<file path="config.mk">
export PLATFORM = ihp-sg13g2
export DESIGN_NAME = fmul_param
export DESIGN_NICKNAME = d
export VERILOG_FILES = /design/src/rtl/fmul_param.sv
export SDC_FILE = /design/constraint.sdc
export NUM_CORES = 2
export LEC_CHECK = 0
export BUFFER_PORTS_ARGS = -buffer_cell sg13g2_buf_2
export CAP_MARGIN = 20
export CELL_PAD_IN_SITES_DETAIL_PLACEMENT = 0
export CELL_PAD_IN_SITES_GLOBAL_PLACEMENT = 1
export CORE_ASPECT_RATIO = 1.75
export CORE_UTILIZATION = 51
export DETAILED_ROUTE_END_ITERATION = 7
export PLACE_DENSITY = 0.86
export SYNTH_ARGS = -nofsm -noshare
export SYNTH_HDL_FRONTEND = slang
export SYNTH_SLANG_ARGS = --single-unit
</file>
<file path="constraint.sdc">
create_clock -name iCLOCK -period 5.2 [get_ports iCLOCK]
set_input_delay 0 -clock iCLOCK [delete_from_list [all_inputs] [get_ports iCLOCK]]
set_output_delay 0 -clock iCLOCK [all_outputs]
set_load 0.03 [all_outputs]
</file>
<file path="src/rtl/fmul_param.sv">
// fmul_param: pipelined floating-point multiplier with configurable exponent and
// fraction widths, run-time rounding mode, exception flags and special values.
//
// Ports
//   iCLOCK, iRESET (async, high), iRESET_SYNC (sync, high)
//   iDATA_REQ / oDATA_BUSY      : operand handshake; accept = iDATA_REQ && !oDATA_BUSY
//   iDATA_A, iDATA_B            : operands {sign, exp, frac}
//   iRMODE                      : 0 RNE, 1 RTZ, 2 toward +inf, 3 toward -inf
//   oDATA_VALID / iDATA_BUSY    : result handshake; consume = oDATA_VALID && !iDATA_BUSY
//   oDATA, oFLAGS               : product and {invalid, overflow, underflow, inexact}
//
// Pipeline: operand register, S1 classify, S2 multiply, S3 round/pack into the
// output register. Result is valid three edges after the accepting edge. Any stall
// freezes the whole pipe.
module fmul_param #(
  parameter int EXP_W  = 11,
  parameter int FRAC_W = 24
) (
  input  logic                  iCLOCK,
  input  logic                  iRESET,
  input  logic                  iRESET_SYNC,
  input  logic                  iDATA_REQ,
  output logic                  oDATA_BUSY,
  input  logic [EXP_W+FRAC_W:0] iDATA_A,
  input  logic [EXP_W+FRAC_W:0] iDATA_B,
  input  logic [1:0]            iRMODE,
  output logic                  oDATA_VALID,
  input  logic                  iDATA_BUSY,
  output logic [EXP_W+FRAC_W:0] oDATA,
  output logic [3:0]            oFLAGS
);
  localparam int W      = 1 + EXP_W + FRAC_W;
  localparam int F      = FRAC_W;
  localparam int STAGES = 3;

  localparam logic [1:0] RNE = 2'd0;
  localparam logic [1:0] RTZ = 2'd1;
  localparam logic [1:0] RUP = 2'd2;

  localparam logic signed [EXP_W+1:0] BIAS     = {3'b000, {(EXP_W-1){1'b1}}};
  localparam logic signed [EXP_W+1:0] EXP_TOP  = {2'b00, {EXP_W{1'b1}}};
  localparam logic signed [EXP_W+1:0] EXP_ZERO = '0;
  localparam logic [W-1:0] QNAN = {1'b0, {EXP_W{1'b1}}, 1'b1, {(F-1){1'b0}}};

  // {zero (incl. flushed denormal), inf, nan, signalling nan}
  function automatic logic [3:0] classify(input logic [W-1:0] x);
    logic expOnes, expZero, fracZero;
    expOnes  = &x[W-2:F];
    expZero  = ~|x[W-2:F];
    fracZero = ~|x[F-1:0];
    classify = {expZero, expOnes & fracZero, expOnes & !fracZero,
                expOnes & !fracZero & !x[F-1]};
  endfunction

  logic [STAGES:0] vldPipe;
  logic            stall, adv;

  assign oDATA_VALID = vldPipe[STAGES];
  assign stall       = oDATA_VALID && iDATA_BUSY;
  assign adv         = !stall;
  assign oDATA_BUSY  = stall;

  // operand register
  logic [W-1:0] s0A, s0B;
  logic [1:0]   s0Rm;

  // S1: classification
  logic             s1Sign;
  logic [EXP_W-1:0] s1ExpA, s1ExpB;
  logic [F:0]       s1SigA, s1SigB;
  logic [3:0]       s1ClsA, s1ClsB;
  logic [1:0]       s1Rm;

  // S2: raw product and special-case resolution
  logic [2*F+1:0]         prod, s2Prod;
  logic signed [EXP_W+1:0] expSum, s2Exp;
  logic                   special, s2Special, s2Sign;
  logic [W-1:0]           specData, s2SpecData;
  logic [3:0]             specFlags, s2SpecFlags;
  logic [1:0]             s2Rm;

  // S3: normalise, round, pack
  logic                   hi, grd, rnd, stk, inexact, up, toInf;
  logic [F-1:0]           mant;
  logic [F:0]             rounded;
  logic signed [EXP_W+1:0] expR;
  logic [W-1:0]           s3Data;
  logic [3:0]             s3Flags;

  always_comb begin
    prod   = {{(F+1){1'b0}}, s1SigA} * {{(F+1){1'b0}}, s1SigB};
    expSum = $signed({2'b00, s1ExpA}) + $signed({2'b00, s1ExpB}) - BIAS;
    special   = 1'b1;
    specData  = '0;
    specFlags = '0;
    if (s1ClsA[1] | s1ClsB[1] | (s1ClsA[2] & s1ClsB[3]) | (s1ClsB[2] & s1ClsA[3])) begin
      specData  = QNAN;
      specFlags = {(s1ClsA[2] & s1ClsB[3]) | (s1ClsB[2] & s1ClsA[3]) | s1ClsA[0] | s1ClsB[0],
                   3'b000};
    end else if (s1ClsA[2] | s1ClsB[2]) begin
      specData = {s1Sign, {EXP_W{1'b1}}, {F{1'b0}}};
    end else if (s1ClsA[3] | s1ClsB[3]) begin
      specData = {s1Sign, {(W-1){1'b0}}};
    end else begin
      special = 1'b0;
    end
  end

  always_comb begin
    // product of two [1,2) significands lies in [1,4); hi selects the 1-bit shift
    hi = s2Prod[2*F+1];
    if (hi) begin
      mant = s2Prod[2*F:F+1];
      grd  = s2Prod[F];
      rnd  = s2Prod[F-1];
      stk  = |s2Prod[F-2:0];
    end else begin
      mant = s2Prod[2*F-1:F];
      grd  = s2Prod[F-1];
      rnd  = s2Prod[F-2];
      stk  = |s2Prod[F-3:0];
    end
    inexact = grd | rnd | stk;
    up = 1'b0;
    case (s2Rm)
      RNE:     up = grd & (rnd | stk | mant[0]);
      RTZ:     up = 1'b0;
      RUP:     up = inexact & !s2Sign;
      default: up = inexact & s2Sign;
    endcase
    // rounding carry out of the fraction leaves frac = 0 and bumps the exponent
    rounded = {1'b0, mant} + {{F{1'b0}}, up};
    expR    = s2Exp + $signed({{(EXP_W+1){1'b0}}, hi})
                    + $signed({{(EXP_W+1){1'b0}}, rounded[F]});
    toInf   = (s2Rm == RNE) || (s2Rm == RUP && !s2Sign) || (s2Rm == 2'd3 && s2Sign);
    s3Data  = {s2Sign, expR[EXP_W-1:0], rounded[F-1:0]};
    s3Flags = {3'b000, inexact};
    if (s2Special) begin
      s3Data  = s2SpecData;
      s3Flags = s2SpecFlags;
    end else if (expR >= EXP_TOP) begin
      s3Flags = 4'b0101;
      s3Data  = toInf ? {s2Sign, {EXP_W{1'b1}}, {F{1'b0}}}
                      : {s2Sign, {(EXP_W-1){1'b1}}, 1'b0, {F{1'b1}}};
    end else if (expR <= EXP_ZERO) begin
      s3Flags = 4'b0011;
      s3Data  = {s2Sign, {(W-1){1'b0}}};
    end
  end

  // datapath registers carry no reset: only valids and outputs are architectural
  always_ff @(posedge iCLOCK) begin
    if (adv) begin
      s0A    <= iDATA_A;
      s0B    <= iDATA_B;
      s0Rm   <= iRMODE;
      s1Sign <= s0A[W-1] ^ s0B[W-1];
      s1ExpA <= s0A[W-2:F];
      s1ExpB <= s0B[W-2:F];
      s1SigA <= {1'b1, s0A[F-1:0]};
      s1SigB <= {1'b1, s0B[F-1:0]};
      s1ClsA <= classify(s0A);
      s1ClsB <= classify(s0B);
      s1Rm   <= s0Rm;
      s2Prod      <= prod;
      s2Exp       <= expSum;
      s2Sign      <= s1Sign;
      s2Rm        <= s1Rm;
      s2Special   <= special;
      s2SpecData  <= specData;
      s2SpecFlags <= specFlags;
    end
  end

  always_ff @(posedge iCLOCK or posedge iRESET) begin
    if (iRESET) begin
      vldPipe <= '0;
      oDATA   <= '0;
      oFLAGS  <= '0;
    end else if (iRESET_SYNC) begin
      vldPipe <= '0;
      oDATA   <= '0;
      oFLAGS  <= '0;
    end else if (adv) begin
      vldPipe <= {vldPipe[STAGES-1:0], iDATA_REQ};
      if (vldPipe[STAGES-1]) begin
        oDATA  <= s3Data;
        oFLAGS <= s3Flags;
      end
    end
  end
endmodule
</file>
## After elaboration in Yosys (flattened, before gate mapping)

Cells that the tools add are included.

| word-level totals | value |
|---|---|
| output and inout bits | 42 |
| register bits after elaboration | 306 |
| ROM bits | 0 |
| memories kept | 0 |
| logic and storage cells | 106 |
| input bits | 79 |
| bits in latches | 0 |
| RAM bits | 0 |

| cells by class | value |
|---|---|
| shifts and indexed selects | 0 |
| $add $sub $neg | 5 |
| eq/ne operators | 4 |
| multipliers | 1 |
| bitwise gates (word level) | 24 |
| reduce and logical (&&, ||, !) cells | 24 |
| order comparisons | 2 |
| multiplexer cells | 23 |
| div/mod/pow operators | 0 |

Operators with widths:

| operator | number |
|---|---|
| $mux W36 | 6 |
| $mux W35 | 2 |
| $mul A25 B25 Y50 | 1 |
| $reduce_or A24 Y1 | 2 |
| $add A13 B2 Y13 | 2 |
| $add A24 B1 Y25 | 1 |
| $mux W25 | 1 |
| $mux W24 | 1 |
| $mux W4 | 6 |
| $reduce_or A23 Y1 | 1 |
| $reduce_and A11 Y1 | 2 |
| $reduce_or A11 Y1 | 2 |
| $reduce_or A22 Y1 | 1 |
| $ge A13 B12 Y1 const B | 1 |
| $le A13 B1 Y1 const B | 1 |
| $sub A12 B10 Y13 const B | 1 |
| $add A11 B11 Y12 | 1 |
| $or A1 B1 Y1 | 12 |
| $and A1 B1 Y1 | 11 |
| $logic_not A1 Y1 | 7 |
| $eq A2 B2 Y1 const B | 2 |
| $mux W1 | 4 |
| $logic_and A1 B1 Y1 | 3 |
| $mux W3 | 1 |
| 10 further kinds | 11 |

## Longest topological paths before layout

| depth | value |
|---|---|
| depth after elaboration | 15 |
| depth in mapped cells | 40 |
| mapped depth without buffers | 28 |

## Least setup slack after synthesis

Ideal clock, no wire load.

| timing | value |
|---|---|
| kind | reg2reg |
| start | reg s1SigA[5] |
| end | reg s2Prod[48] |
| period minus slack after synthesis | 4.203 ns |
| stages on the path, launching flop included | 39 |
| setup time | 0.129 ns |
| setup slack | 0.997 ns |
| arrival time | 4.074 ns |
| buffers on the path | 10 |
| required time | 5.071 ns |
| path through | dfrbpq_1 > buf_8 > buf_8 > nand2_1 > xnor2_1 > xnor2_1 > xor2_1 > xnor2_1 > buf_1 > a21o_1 > buf_1 > xor2_1 > xnor2_1 > a21o_1 > buf_2 > a221oi_1 > or4_1 > or3_1 > [3 not listed] > a21oi_1 > nor4_2 > o21ai_1 > a21o_1 > nor4_2 > o21ai_1 > buf_4 > a221oi_1 > nor3_1 > a21o_1 > buf_4 > o21ai_1 > and2_1 > buf_2 > nor4_2 > o21ai_1 > xnor2_1 > a21oi_1 |

| between the ends | value |
|---|---|
| longest elaborated chain between the ends | 1 |

Ends and longest elaborated chain:

| item | RTL line | text |
|---|---|---|
| start: declaration | 70 | `logic [F:0] s1SigA, s1SigB;` |
| start signal: assignment | 160 | `s1SigA <= {1'b1, s0A[F-1:0]};` |
| $mul A25 B25 Y50 | 91 | `prod = {{(F+1){1'b0}}, s1SigA} * {{(F+1){1'b0}}, s1SigB};` |
| end signal: assignment | 165 | `s2Prod <= prod;` |
| end: declaration | 75 | `logic [2*F+1:0] prod, s2Prod;` |

No other way between the ends.
A chain may end at the register's enable or synchronous reset.

## Worst setup path after layout

| timing | value |
|---|---|
| start | reg s1SigB[6] |
| end | reg s2Prod[49] |

| between the ends | value |
|---|---|
| longest elaborated chain between the ends | 1 |

Ends and longest elaborated chain:

| item | RTL line | text |
|---|---|---|
| start: declaration | 70 |  |
| start signal: assignment | 161 | `s1SigB <= {1'b1, s0B[F-1:0]};` |
| $mul A25 B25 Y50 | 91 |  |

No other way between the ends.

==> reports/metrics.cfg <==
[floorplanning]
dieArea_sq_um=191000
taps=0
start_util=0.512
rows=140
die_h_um=566
ios=121
fp.coreArea_sq_um=160000
die_x_um=338

[timing]
drv_slew=0
holdWs_ns=0.263
setup_violations=0
hold_viol_final=0
tightest_slew_ns=0.460
rsz0062_at_grt=true
finClkSkew_ns=0.0212
max_freq_ghz=0.202
finalCritPeriodShare=0.950
fin_crit_ns=4.94
max_slew_margin=0.816
drv_fanout=0

[critical_path]
cp.required_ns=5.35
path_common_cell=xnor2_1
worstSetupPathType=reg2reg
crit_fanout=8
reg2reg_slack_ns=0.26
cp.arrival_ns=5.09
cpMaxStageDelayCell=dfrbpq_1
end_kind=flop
start_kind=flop
slowest_delay_ns=0.30

[synthesis]
post_synth_num_cell_types=41
avgSynthCellArea_sq_um=12.0
synth_area_sq_um=82100
ys_ff_latch=270
yosysSeqAreaShare=0.161
ys_warn_count=1
synthCells=6826

[placed_design]
portBuffers=120
placed_area_sq_um=82400
place_hpwl_mm=179
gp_congestion=0.539

[detailed_routing]
wl_per_cell_um=28.0
drt-metal2-wl_mm=113
avgViaCountPerCell=6.56
drc=0
wl_metal4_mm=31.6
via_count=49900
dr.pass1.iters=5
wl_metal3_mm=67.6
drtIter0Drc=4717
finalWirelength_mm=213
antenna_left=0

[grt]
grt_pass1_vias=42600
grt_pass1_wl_mm=310
grt_overflow_total=0
track_usage=0.139
antenna_found_initial=2
grt_max_degree=9

[clock_tree]
clk_pin_slew_ns=0.03
root_buffer=buf_16
h-tree-depth=3
clock_latency_ns=0.30
clkSinkCount=270
cts_buffers=43
cts_tree=done
clk_path_buf_depth=3

[run_status]
outcome=finished clean

[final_layout]
final_common_cell=nand2_1
final_cell_mix=nand2_1 (1025), xnor2_1 (807), buf_1 (781), o21ai_1 (721), nor2_1 (460)
design_area_sq_um=87800
finalNetCount=7675
area_growth_syn_to_layout_pct=6.88
drive_gt1_frac=0.0718

[min_path]
hold_path_class=in2reg

[run]
drv_cap=0

[cell families after synthesis]
| logic type | after synthesis | synth area share |
|---|---|---|
| XOR/XNOR | 1090 | 0.193 |
| flip-flops | 270 | 0.161 |
| buffers and inverters | 941 | 0.130 |
| AND/OR/NAND/NOR | 2736 | 0.284 |
| AO/OA/AOI/OAI | 1642 | 0.200 |
| other | 1 | 0.0000884 |
| multiplexers | 146 | 0.0323 |
[Yosys cell counts]
cell / n / area (sq um)
a21o_1: 187 / 2380
a21o_2: 2 / 29.0
a21oi_1: 429 / 3890
a21oi_2: 13 / 189
a221oi_1: 58 / 842
a22oi_1: 232 / 2520
and2_1: 189 / 1710
and3_1: 43 / 546
and4_1: 31 / 450
and4_2: 2 / 32.7
buf_1: 368 / 2670
buf_16: 33 / 1500
buf_2: 118 / 1070
buf_4: 79 / 1150
buf_8: 134 / 3160
dfrbpq_1: 270 / 13200
inv_1: 200 / 1090
inv_2: 8 / 58.1
inv_4: 1 / 10.9
mux2_1: 146 / 2650
nand2_1: 1031 / 7480
nand2_2: 29 / 316
nand2b_1: 105 / 953
nand2b_2: 1 / 14.5
nand3_1: 177 / 1610
nand3b_1: 20 / 254
nand4_1: 141 / 1530
nor2_1: 464 / 3370
nor2_2: 1 / 10.9
nor2b_1: 93 / 844
nor3_1: 126 / 1140
nor3_2: 5 / 81.6
nor4_1: 58 / 631
nor4_2: 9 / 196
o21ai_1: 721 / 6540
or2_1: 156 / 1420
or3_1: 45 / 572
or4_1: 10 / 145
tiehi: 1 / 7.26
xnor2_1: 807 / 11700
xor2_1: 283 / 4110
[per-layer routing]
| metal | part of all wire | vias up | GRT usage |
|---|---|---|---|
| Metal5 | 0.0016 | - | 0.000561 |
| Metal4 | 0.15 | 39 | 0.0327 |
| Metal3 | 0.32 | 2950 | 0.155 |
| Metal2 | 0.53 | 22500 | 0.391 |
| Metal1 | - | 24400 | - |
[worst max-delay path: cells and delay by family (launching register included)]
kind	cells	cell delay [ns]
AO/OA/AOI/OAI	11	1.54
XOR/XNOR	7	1.13
buffers and inverters	10	1.13
flip-flops	1	0.30
AND/OR/NAND/NOR	6	0.70
[flip-flops by register name, summed over array words and instances, names as in the netlist, 11 cells and up]
name / flops
s2Exp: 13
s2Prod: 50
s0B: 36
s0A: 36
s1ExpB: 11
s1ExpA: 11
s1SigA: 24
s1SigB: 24
oDATA: 36
[timing repair]
item	CTS	global route
endpoints found under the setup margin	9	10
pin swaps	1	152
hold buffers	78	1
setup buffers	1	177
hold endpoints to repair	87	1
cloned	0	0
gates resized for setup	3	93
[cell type report]
class	instances	area [sq um]
inverters	209	1160
diodes	1	5.44
clock buffers	49	2220
flip-flops and latches	270	13300
multi-input cells	5614	58400
tie cells	226	1640
fillers	9658	72500
clock inverters	1	7.26
repair buffers	1232	11100
[stage by stage]
stage	cells	TNS [ns]	util	worst slack (ns)
floorplan	7051	0	-	0.997
global placement	7292	0	0.514	0.114
detailed placement	7294	-2.50	0.514	-0.375
CTS	7423	0	0.536	0.000309
global route	7602	-0.328	0.548	-0.0899
finish	7602	0	0.548	0.261
[worst paths after layout]
kind | start | to | cells after the start
hold reg to reg | s2Prod[6] | s2Prod[6] | 2
hold / removal | iDATA_A[4] | s0A[4] | 3
setup reg to reg | s1SigB[6] | s2Prod[49] | 34
max in group asynchronous | iRESET | oDATA[3] | 5
setup / recovery | s1SigB[6] | s2Prod[49] | 34
min in group asynchronous | iRESET | oDATA[26] | 3
Power is not shown: default switching activity piles up to over one toggle a cycle in this logic, so the estimate is an artifact.
